File: src/rtl/uart_frame_scheduler_pkg.sv
// Shared types for the UART frame scheduler: FSM states, frame length and byte builder.
// UART_FRAME_CHECKSUM_EN appends an XOR checksum byte (ID ^ payload) to every frame.
package uart_frame_scheduler_pkg;

  typedef enum logic [1:0] {
    S_IDLE,
    S_ISSUE,
    S_WAIT_HI,
    S_WAIT_LO
  } state_e;

  localparam logic [7:0] SYNC_BYTE_DEF = 8'hA5;

`ifdef UART_FRAME_CHECKSUM_EN
  localparam int FRAME_LEN = 4;
`else
  localparam int FRAME_LEN = 3;
`endif

  typedef logic [1:0] byte_idx_t;

  localparam byte_idx_t LAST_IDX = byte_idx_t'(FRAME_LEN - 1);

  function automatic logic [7:0] frame_byte(
    input byte_idx_t  idx,
    input logic [7:0] sync,
    input logic [2:0] id,
    input logic [7:0] payload
  );
    logic [7:0] b;
    case (idx)
      2'd0:    b = sync;
      2'd1:    b = {5'b0, id};
`ifdef UART_FRAME_CHECKSUM_EN
      2'd3:    b = {5'b0, id} ^ payload;
`endif
      default: b = payload;
    endcase
    return b;
  endfunction

endpackage

File: src/rtl/uart_frame_scheduler_if.sv
// Requester and UART-side signals of the frame scheduler; master = scheduler, slave = environment.
// Requests are levels held until ack; the UART link is paced by tx_busy.
interface uart_frame_scheduler_if #(
  parameter int NUM_REQ = 4
);
  logic [NUM_REQ-1:0]      req;
  logic [NUM_REQ-1:0][7:0] req_data;
  logic [NUM_REQ-1:0]      ack;
  logic                    uart_data_rdy;
  logic [7:0]              uart_data;
  logic                    tx_busy;
  logic                    busy;
  logic [2:0]              active_id;

  modport master (
    input  req, req_data, tx_busy,
    output ack, uart_data_rdy, uart_data, busy, active_id
  );

  modport slave (
    output req, req_data, tx_busy,
    input  ack, uart_data_rdy, uart_data, busy, active_id
  );
endinterface

File: src/rtl/uart_frame_scheduler_rr_arbiter.sv
// Combinational round-robin pick: first set req at or after ptr, wrapping modulo NUM_REQ.
// Zero latency; grants nothing while en is low.
module uart_frame_scheduler_rr_arbiter #(
  parameter int NUM_REQ = 4
) (
  input  logic [NUM_REQ-1:0]         req,
  input  logic [$clog2(NUM_REQ)-1:0] ptr,
  input  logic                       en,
  output logic [NUM_REQ-1:0]         gnt,
  output logic [$clog2(NUM_REQ)-1:0] gnt_idx
);
  localparam int PW = $clog2(NUM_REQ);

  logic [PW:0]   sum;
  logic [PW-1:0] pos;
  logic          found;

  always_comb begin
    gnt     = '0;
    gnt_idx = '0;
    found   = 1'b0;
    sum     = '0;
    pos     = '0;
    for (int i = 0; i < NUM_REQ; i++) begin
      sum = {1'b0, ptr} + (PW+1)'(i);
      if (sum >= (PW+1)'(NUM_REQ)) begin
        sum = sum - (PW+1)'(NUM_REQ);
      end
      pos = sum[PW-1:0];
      if (en && !found && req[pos]) begin
        found    = 1'b1;
        gnt[pos] = 1'b1;
        gnt_idx  = pos;
      end
    end
  end

endmodule

File: src/rtl/uart_frame_scheduler.sv
// Round-robin shares one UART among NUM_REQ requesters, sending SYNC/ID/payload frames (+checksum under UART_FRAME_CHECKSUM_EN).
// Grant to first uart_data_rdy is 1 cycle; each byte waits for tx_busy high (or BUSY_TIMEOUT) then low.
module uart_frame_scheduler
  import uart_frame_scheduler_pkg::*;
#(
  parameter int         NUM_REQ      = 4,
  parameter logic [7:0] SYNC_BYTE    = SYNC_BYTE_DEF,
  parameter int         BUSY_TIMEOUT = 16
) (
  input logic                    clock,
  input logic                    reset,
  uart_frame_scheduler_if.master bus
);
  localparam int PW = $clog2(NUM_REQ);
  localparam int TW = $clog2(BUSY_TIMEOUT + 1);

  state_e             state_q, state_d;
  logic [PW-1:0]      ptr_q, ptr_d;
  byte_idx_t          idx_q, idx_d;
  logic [TW-1:0]      tmo_q, tmo_d;
  logic [7:0]         payload_q, payload_d;
  logic [NUM_REQ-1:0] ack_q, ack_d;
  logic               rdy_q, rdy_d;
  logic [7:0]         data_q, data_d;
  logic               busy_q, busy_d;
  logic [2:0]         id_q, id_d;

  logic [NUM_REQ-1:0] gnt;
  logic [PW-1:0]      gnt_idx;
  logic               arb_en;

  assign arb_en = (state_q == S_IDLE) && !bus.tx_busy;

  uart_frame_scheduler_rr_arbiter #(
    .NUM_REQ (NUM_REQ)
  ) u_rr_arbiter (
    .req     (bus.req),
    .ptr     (ptr_q),
    .en      (arb_en),
    .gnt     (gnt),
    .gnt_idx (gnt_idx)
  );

  always_comb begin
    state_d   = state_q;
    ptr_d     = ptr_q;
    idx_d     = idx_q;
    tmo_d     = tmo_q;
    payload_d = payload_q;
    ack_d     = '0;
    rdy_d     = 1'b0;
    data_d    = data_q;
    busy_d    = busy_q;
    id_d      = id_q;
    case (state_q)
      S_IDLE: begin
        if (|gnt) begin
          ack_d     = gnt;
          payload_d = bus.req_data[gnt_idx];
          busy_d    = 1'b1;
          id_d      = 3'(gnt_idx);
          ptr_d     = (gnt_idx == PW'(NUM_REQ - 1)) ? '0 : gnt_idx + 1'b1;
          idx_d     = '0;
          state_d   = S_ISSUE;
        end
      end
      S_ISSUE: begin
        data_d  = frame_byte(idx_q, SYNC_BYTE, id_q, payload_q);
        rdy_d   = 1'b1;
        tmo_d   = '0;
        state_d = S_WAIT_HI;
      end
      S_WAIT_HI: begin
        // A UART that never raises tx_busy must not wedge the scheduler.
        if (bus.tx_busy || (tmo_q == TW'(BUSY_TIMEOUT - 1))) begin
          state_d = S_WAIT_LO;
        end else begin
          tmo_d = tmo_q + 1'b1;
        end
      end
      S_WAIT_LO: begin
        if (!bus.tx_busy) begin
          if (idx_q == LAST_IDX) begin
            busy_d  = 1'b0;
            id_d    = '0;
            state_d = S_IDLE;
          end else begin
            idx_d   = idx_q + 1'b1;
            state_d = S_ISSUE;
          end
        end
      end
      default: state_d = S_IDLE;
    endcase
  end

  always_ff @(posedge clock) begin
    if (!reset) begin
      state_q   <= S_IDLE;
      ptr_q     <= '0;
      idx_q     <= '0;
      tmo_q     <= '0;
      payload_q <= '0;
      ack_q     <= '0;
      rdy_q     <= 1'b0;
      data_q    <= '0;
      busy_q    <= 1'b0;
      id_q      <= '0;
    end else begin
      state_q   <= state_d;
      ptr_q     <= ptr_d;
      idx_q     <= idx_d;
      tmo_q     <= tmo_d;
      payload_q <= payload_d;
      ack_q     <= ack_d;
      rdy_q     <= rdy_d;
      data_q    <= data_d;
      busy_q    <= busy_d;
      id_q      <= id_d;
    end
  end

  assign bus.ack           = ack_q;
  assign bus.uart_data_rdy = rdy_q;
  assign bus.uart_data     = data_q;
  assign bus.busy          = busy_q;
  assign bus.active_id     = id_q;

endmodule

File: src/flat_wrapper.sv
// flat-port wrapper written by rule: the top's interface ports become plain ports
module uart_frame_scheduler_flat import uart_frame_scheduler_pkg::*;
#(
  parameter int         NUM_REQ      = 4,
  parameter logic [7:0] SYNC_BYTE    = SYNC_BYTE_DEF,
  parameter int         BUSY_TIMEOUT = 16
)
  (clock, reset, bus_req, bus_req_data, bus_tx_busy, bus_ack, bus_uart_data_rdy, bus_uart_data, bus_busy, bus_active_id);
  uart_frame_scheduler_if #(.NUM_REQ(NUM_REQ)) bus_i ();
  input logic clock;
  input logic reset;
  input wire logic [$bits(bus_i.req)-1:0] bus_req;
  input wire logic [$bits(bus_i.req_data)-1:0] bus_req_data;
  input wire logic [$bits(bus_i.tx_busy)-1:0] bus_tx_busy;
  output wire logic [$bits(bus_i.ack)-1:0] bus_ack;
  output wire logic [$bits(bus_i.uart_data_rdy)-1:0] bus_uart_data_rdy;
  output wire logic [$bits(bus_i.uart_data)-1:0] bus_uart_data;
  output wire logic [$bits(bus_i.busy)-1:0] bus_busy;
  output wire logic [$bits(bus_i.active_id)-1:0] bus_active_id;
  assign bus_i.req = bus_req;
  assign bus_i.req_data = bus_req_data;
  assign bus_i.tx_busy = bus_tx_busy;
  assign bus_ack = bus_i.ack;
  assign bus_uart_data_rdy = bus_i.uart_data_rdy;
  assign bus_uart_data = bus_i.uart_data;
  assign bus_busy = bus_i.busy;
  assign bus_active_id = bus_i.active_id;
  uart_frame_scheduler #(.NUM_REQ(NUM_REQ), .SYNC_BYTE(SYNC_BYTE), .BUSY_TIMEOUT(BUSY_TIMEOUT)) u_core (.clock(clock), .reset(reset), .bus(bus_i));
endmodule
File: config.mk
export PLATFORM = ihp-sg13g2
export DESIGN_NAME = uart_frame_scheduler_flat
export DESIGN_NICKNAME = d
export VERILOG_FILES = /design/src/rtl/uart_frame_scheduler_pkg.sv /design/src/rtl/uart_frame_scheduler_if.sv /design/src/rtl/uart_frame_scheduler_rr_arbiter.sv /design/src/rtl/uart_frame_scheduler.sv /design/src/flat_wrapper.sv
export SDC_FILE = /design/constraint.sdc
export NUM_CORES = 1
export LEC_CHECK = 0
export ABC_AREA = 1
export BUFFER_PORTS_ARGS = -buffer_cell sg13g2_buf_4
export CORE_MARGIN = 35
export CORE_UTILIZATION = 59
export DETAILED_ROUTE_END_ITERATION = 10
export PLACE_DENSITY = 0.89
export SLEW_MARGIN = 10
export SYNTH_ARGS = -nofsm -noshare
export SYNTH_HDL_FRONTEND = slang
export SYNTH_SLANG_ARGS = --single-unit
File: constraint.sdc
create_clock -name clock -period 4.5 [get_ports clock]
set_input_delay 0.9 -clock clock [delete_from_list [all_inputs] [get_ports clock]]
set_output_delay 0.9 -clock clock [all_outputs]
set_load 0.005 [all_outputs]
==> impl_metrics.toml, run 1 <==
[synthesis]
synth-simple-area-share_pct = 31.0
main_combinational_cell_family_by_area_after_synthesis = "simple AND/OR/NAND/NOR gates"
netlist_instances = 285
sequential_element_share_of_the_synthesized_area_pct = 44.0
synth_compound_gate_area_share_pct = 12.4
netlist_area_um2 = 3900
synthMuxAreaShare_pct = 3.72
synth_xor_xnor_area_share_pct = 0.372
post_synth_num_cell_types = 27
synth_area_per_cell_um2 = 13.7
ys_ff_latch = 35
synth.yosys.warnings = 1

[detailed_routing]
post_drt_wl_per_cell_um = 21.3
detail_route.first_pass.iterations = 4
drt_wl_total_um = 8340
drt_iter0_markers = 112
drc_errors = 0
detail-route-antenna-nets = 0
route.detailed.vias_per_inst = 5.19
detailroute.via_count = 2033

[flow_run]
maxCapViolCount = 0

[sta]
final-setup-viol-count = 0
slew_viol_final = 0
final.setup.tns_ps = 0
maximum_clock_frequency_mhz = 443
setup_repair_after_global_routing_missed_its_margin = "false"
transition_time_of_the_tightest_slew_check_pin_ps = 261
fanout_violations = 0
finalCritPeriodShare_pct = 50.2
min_period_ps = 2260
max_slew_margin_pct = 89.6
final_count_of_hold_timing_violations = 0
final.setup_skew_ps = 3.86

[layout]
utilization_after_layout_pct = 82.9
diodes = 0
layout.nets = 428
drive_gt1_share_pct = 19.6
layout_commonest_cell = "sg13g2_buf_4"
leading_cell_types_in_the_layout_fill_and_taps_excluded = "sg13g2_buf_4 (63), sg13g2_inv_1 (40), sg13g2_dfrbpq_1 (35), sg13g2_tiehi (35), sg13g2_nand2_1 (33)"
syn_to_final_growth_pct = 30.3

[setup_path]
cp-start-kind = "primary input"
crit_path_max_fanout = 8
timing.critical_path.to_type = "flop"
worst-endpoint-required_ps = 4600
worst-endpoint-arrival_ps = 2360
setup.worst_path.class = "in -> reg"

[clocking]
clk_root_buffer_cell = "sg13g2_buf_4"
tritoncts_num_sinks = 35
clk_pin_slew_worst_paths_ps = 40
clock_tree.htree_level_count = 3
clk-insertion-delay-late_ps = 220
cts_resized = 0
ctsLongestPathBuffers = 2
post_cts.repair.setup_buffers = 0
numCtsBuffers = 9
tritoncts_clock_tree = "built"
ctsHoldBuffers = 0

[placement]
globalplace.congestion = 0.524
place.port_buffers = 54
dp_hpwl_um = 7040

[global_route]
grt_pass1_vias = 2046
grt_pass1_wl_um = 12800
antenna_found_initial = 0
track_usage_pct = 4.89
pin_count_of_the_biggest_net_entering_global_routing = 9
grt_remaining_overflow = 0

[floorplan]
io-pin-count = 56
initial_cell_density_of_the_core_pct = 63.6
design.core.area_um2 = 6130
floorplan.die_area_um2 = 22900
n_tap_cell = 0
die_h_um = 151
placement_rows = 20
die_width_um = 151

[power]
p_leak_nw = 100
maximum_vdd_drop_mv = 2.80
power_density_nw_per_um2 = 237

[hold_path]
path_class_of_the_lowest_slack_min_delay_path = "reg -> reg"

[outcome]
outcome = "finished, final reports clean"
registers in the layout, summed over array words and instances, names as in the netlist:
name                      count
u_core.bus.ack                4
u_core.bus.active_id          2
u_core.bus.busy               1
u_core.bus.uart_data          8
u_core.bus.uart_data_rdy      1
u_core.idx_q                  2
u_core.payload_q              8
u_core.ptr_q                  2
u_core.state_q                2
u_core.tmo_q                  5
final timing paths:
check	startpoint	slack, ps	depth (start not counted)	to
worst max-delay path	bus_req[0]	2240	13	u_core.payload_q[7]$_SDFFE_PN0P_
worst min-delay path	u_core.tmo_q[4]$_SDFFE_PN0P_	280	2	u_core.tmo_q[4]$_SDFFE_PN0P_
worst max register to register	u_core.ptr_q[0]$_SDFFE_PN0P_	2460	14	u_core.payload_q[7]$_SDFFE_PN0P_
worst min register to register	u_core.tmo_q[4]$_SDFFE_PN0P_	280	2	u_core.tmo_q[4]$_SDFFE_PN0P_
cell type report:
cell class,count,area [um^2]
multi-input cells,201,1850
clock buffers,9,131
tie cells,36,261
flip-flops and latches,35,1710
fillers,258,1050
clock inverters,5,27.2
inverters,39,220
repair buffers,67,878
power by group:
group	internal, mW	switching (mW)	total (mW)
clock	0.0764	0.0701	0.147
combinational	0.209	0.289	0.498
sequential	0.528	0.0311	0.559
total	0.813	0.390	1.20
per-stage QoR:
| stage | setup slack [ps] | hold WS (ps) | std cells | instance area (um^2) | total power [mW] |
|---|---|---|---|---|---|
| final | 2240 | 285 | 392 | 5080 | 1.20 |
| after global routing | 2120 | 301 | 392 | 5080 | 1.28 |
| after CTS | 2270 | 285 | 392 | 5080 | 1.21 |
| after detailed placement | 2030 | 273 | 378 | 4920 | 1.06 |
| after global placement | 2120 | 266 | 378 | 4920 | 1.05 |
| after floorplan | 2350 | 255 | 319 | 4150 | 0.919 |
per-layer routing:
metal	up-vias	share of wire, %	GRT usage [%]	wire length (um)
Metal1	1133	-	-	-
Metal2	871	55	12.2	4600
Metal3	29	43	7.85	3620
Metal4	0	1.3	0	112
Metal5	-	0	0	0
synthesized netlist by cell type (all sizes together):
master,instances,share of area [%]
xor2,1,0.37
tielo,1,0.19
nor2,29,6.0
and3,2,0.65
a21oi,23,5.4
nand3,31,7.2
tiehi,1,0.19
dfrbpq,35,44
a221oi,2,0.74
mux2,8,3.7
buf,8,2.6
o21ai,27,6.3
nand2b,23,5.4
nand4,3,0.84
nor2b,6,1.4
and2,3,0.70
nand2,36,7.0
nand3b,1,0.33
inv,39,5.6
nor3,6,1.6
cell families after synthesis:
group,after synthesis
xor+xnor,1
compound gates,52
simple gates,140
mux,8
buf+inv,47
flops,35
other cells,2
critical path: stages:
cell and delay (ps):
sg13g2_buf_4 60, sg13g2_inv_1 40, sg13g2_nand2_1 50, sg13g2_o21ai_1 70, sg13g2_o21ai_1 140, sg13g2_nor3_2 200, sg13g2_nand3_1 140, sg13g2_and2_1 120
sg13g2_nand2_1 110, sg13g2_buf_1 200, sg13g2_mux2_1 200, sg13g2_a21oi_1 70, sg13g2_a21oi_1 60
No activity file was read; power rests on OpenSTA's default activity.
==> run 2: changes to the inputs <==
Settings changed: CORE_UTILIZATION 59 to 55, PLACE_DENSITY 0.89 to 0.84.
Clock period 4.5 ns to 2.3 ns, I/O delays scaled along.
==> run 2 against run 1 <==
- first-iteration DRC count is 57% higher
- critical path depth down 1
- sequential share of layout area is essentially flat
- total power up 97%
- register-to-register slack got worse by 2100 ps
- cell area rose by 0.14%
- clock power grew 99%
- sequential power is 97% higher
- critical endpoint is now u_core.payload_q[3]$_SDFFE_PN0P_
- largest power group unchanged
==> impl_metrics.toml, run 2 (synthesis results as in run 1) <==
[outcome]
outcome = "finished, final reports clean"

[placement]
dp_hpwl_um = 7240
place.port_buffers = 54
dp_cells = 379
globalplace.congestion = 0.518

[floorplan]
n_tap_cell = 0
die_h_um = 154
design.core.area_um2 = 6670
placement_rows = 21
die_width_um = 154
io-pin-count = 56
initial_cell_density_of_the_core_pct = 58.5
floorplan.die_area_um2 = 23800

[detailed_routing]
wl_metal3_um = 3450
detail_route.first_pass.iterations = 4
total_length_of_routed_metal4_wires_um = 165
drt_wl_total_um = 8550
route.detailed.vias_per_inst = 5.30
post_drt_wl_per_cell_um = 21.8
drt_iter0_markers = 176
detailroute.via_count = 2082
detail-route-antenna-nets = 0
wl_metal2_um = 4940
drc_errors = 0

[hold_path]
holdCritStartpoint = "u_core.tmo_q[4]$_SDFFE_PN0P_"
min_path_cells = 2
path_class_of_the_lowest_slack_min_delay_path = "reg -> reg"
min_delay_worst_endpoint = "u_core.tmo_q[4]$_SDFFE_PN0P_"

[layout]
number_of_inserted_filler_cells_in_the_final_layout = 342
drive_gt1_share_pct = 19.6
layout.nets = 429
diodes = 0
leading_cell_types_in_the_layout_fill_and_taps_excluded = "sg13g2_buf_4 (63), sg13g2_inv_1 (40), sg13g2_dfrbpq_1 (35), sg13g2_tiehi (35), sg13g2_nand2_1 (33)"
final_cell_count_no_fill = 393
syn_to_final_growth_pct = 30.5
layout_commonest_cell = "sg13g2_buf_4"

[clocking]
clk_pin_slew_worst_paths_ps = 40
clk-insertion-delay-late_ps = 220
tritoncts_num_sinks = 35
numCtsBuffers = 9
tritoncts_clock_tree = "built"
cts_resized = 0
clk_root_buffer_cell = "sg13g2_buf_4"
post_cts.repair.setup_buffers = 0
ctsLongestPathBuffers = 2
clock_tree.htree_level_count = 3
ctsHoldBuffers = 0

[setup_path]
worst_r2r_startpoint = "u_core.ptr_q[0]$_SDFFE_PN0P_"
worst-r2r-setup-slack_ps = 340
worst-endpoint-arrival_ps = 2060
worst-endpoint-required_ps = 2400
crit_path_max_fanout = 8
timing.critical_path.to_type = "flop"
rr_endpoint = "u_core.payload_q[3]$_SDFFE_PN0P_"
setup.worst_path.class = "reg -> reg"
worst_r2r_path_depth = 12
cp-start-kind = "flop"

[sta]
min_period_ps = 1960
final.setup_skew_ps = 5.54
maximum_clock_frequency_mhz = 511
finalCritPeriodShare_pct = 85.0
final-setup-viol-count = 0
max_slew_margin_pct = 89.9
fanout_violations = 0
final.setup.tns_ps = 0
transition_time_of_the_tightest_slew_check_pin_ps = 254
setup_repair_after_global_routing_missed_its_margin = "false"
slew_viol_final = 0
final_count_of_hold_timing_violations = 0

[power]
maximum_vdd_drop_mv = 6.48
power_density_nw_per_um2 = 466
p_leak_nw = 123

[global_route]
grt_pass1_vias = 2089
antenna_found_initial = 0
grt_pass1_wl_um = 13200
pin_count_of_the_biggest_net_entering_global_routing = 9
track_usage_pct = 4.91
grt_remaining_overflow = 0

[flow_run]
maxCapViolCount = 0
[run 2: cell count changes in the layout (fill, tap and decap cells not counted), sizes merged]
| cell | change |
|---|---|
| buf | +1 |
[run 2: area by class of cell]
| type | instances | area, um^2 | area share, % |
|---|---|---|---|
| flip-flops and latches | 35 | 1710 | 33.7 |
| multi-input cells | 201 | 1850 | 36.4 |
| inverters | 39 | 220 | 4.31 |
| clock inverters | 5 | 27.2 | 0.535 |
| clock buffers | 9 | 131 | 2.57 |
| tie cells | 36 | 261 | 5.13 |
| repair buffers | 68 | 885 | 17.4 |
[run 2: worst max-delay path by stage]
stage                                           endpoint  cells after the start                          from  slack [ps]
global placement        u_core.payload_q[2]$_SDFFE_PN0P_                     14                    bus_req[0]         330
finish                  u_core.payload_q[3]$_SDFFE_PN0P_                     12  u_core.ptr_q[0]$_SDFFE_PN0P_         340
CTS                 u_core.bus.active_id[0]$_SDFFE_PN0P_                     14  u_core.ptr_q[0]$_SDFFE_PN0P_         370
global route        u_core.bus.active_id[0]$_SDFFE_PN0P_                     14  u_core.ptr_q[0]$_SDFFE_PN0P_         160
detailed placement      u_core.payload_q[2]$_SDFFE_PN0P_                     14                    bus_req[0]         300
floorplan               u_core.payload_q[6]$_SDFFE_PN0P_                     13                    bus_req[0]         590
[run 2: per-stage QoR]
| stage | power [mW] | setup WS (ps) | utilization, % | hold WS, ps | cell area [um^2] |
|---|---|---|---|---|---|
| after floorplan | 1.80 | 589 | - | 255 | 4150 |
| after global placement | 2.06 | 333 | 74.0 | 268 | 4930 |
| after detailed placement | 2.08 | 304 | 74.0 | 275 | 4930 |
| after CTS | 2.38 | 374 | 76.3 | 288 | 5090 |
| after global routing | 2.53 | 163 | 76.3 | 307 | 5090 |
| final | 2.37 | 344 | 76.3 | 284 | 5090 |
[run 2: power breakdown]
group / internal (mW) / switching [mW]
Clock: 0.150 / 0.142
Combinational: 0.412 / 0.570
Sequential: 1.03 / 0.0636
[run 2: per-layer routing]
layer	vias up	share of wire, %	track usage (%)
Metal1	1132	-	-
Metal3	48	40	7.31
Metal2	902	58	12.9
Metal5	-	0	0
Metal4	0	1.9	0
[run 2: critical path: stages, from the launching register on]
cell	delay, ps
sg13g2_dfrbpq_1	290
sg13g2_buf_1	180
sg13g2_nand2_1	80
sg13g2_o21ai_1	70
sg13g2_o21ai_1	140
sg13g2_nor3_2	200
sg13g2_nand3_1	140
sg13g2_and2_1	110
sg13g2_nand2_1	70
sg13g2_buf_1	200
sg13g2_mux2_1	210
sg13g2_a21oi_1	80
sg13g2_a21oi_1	70
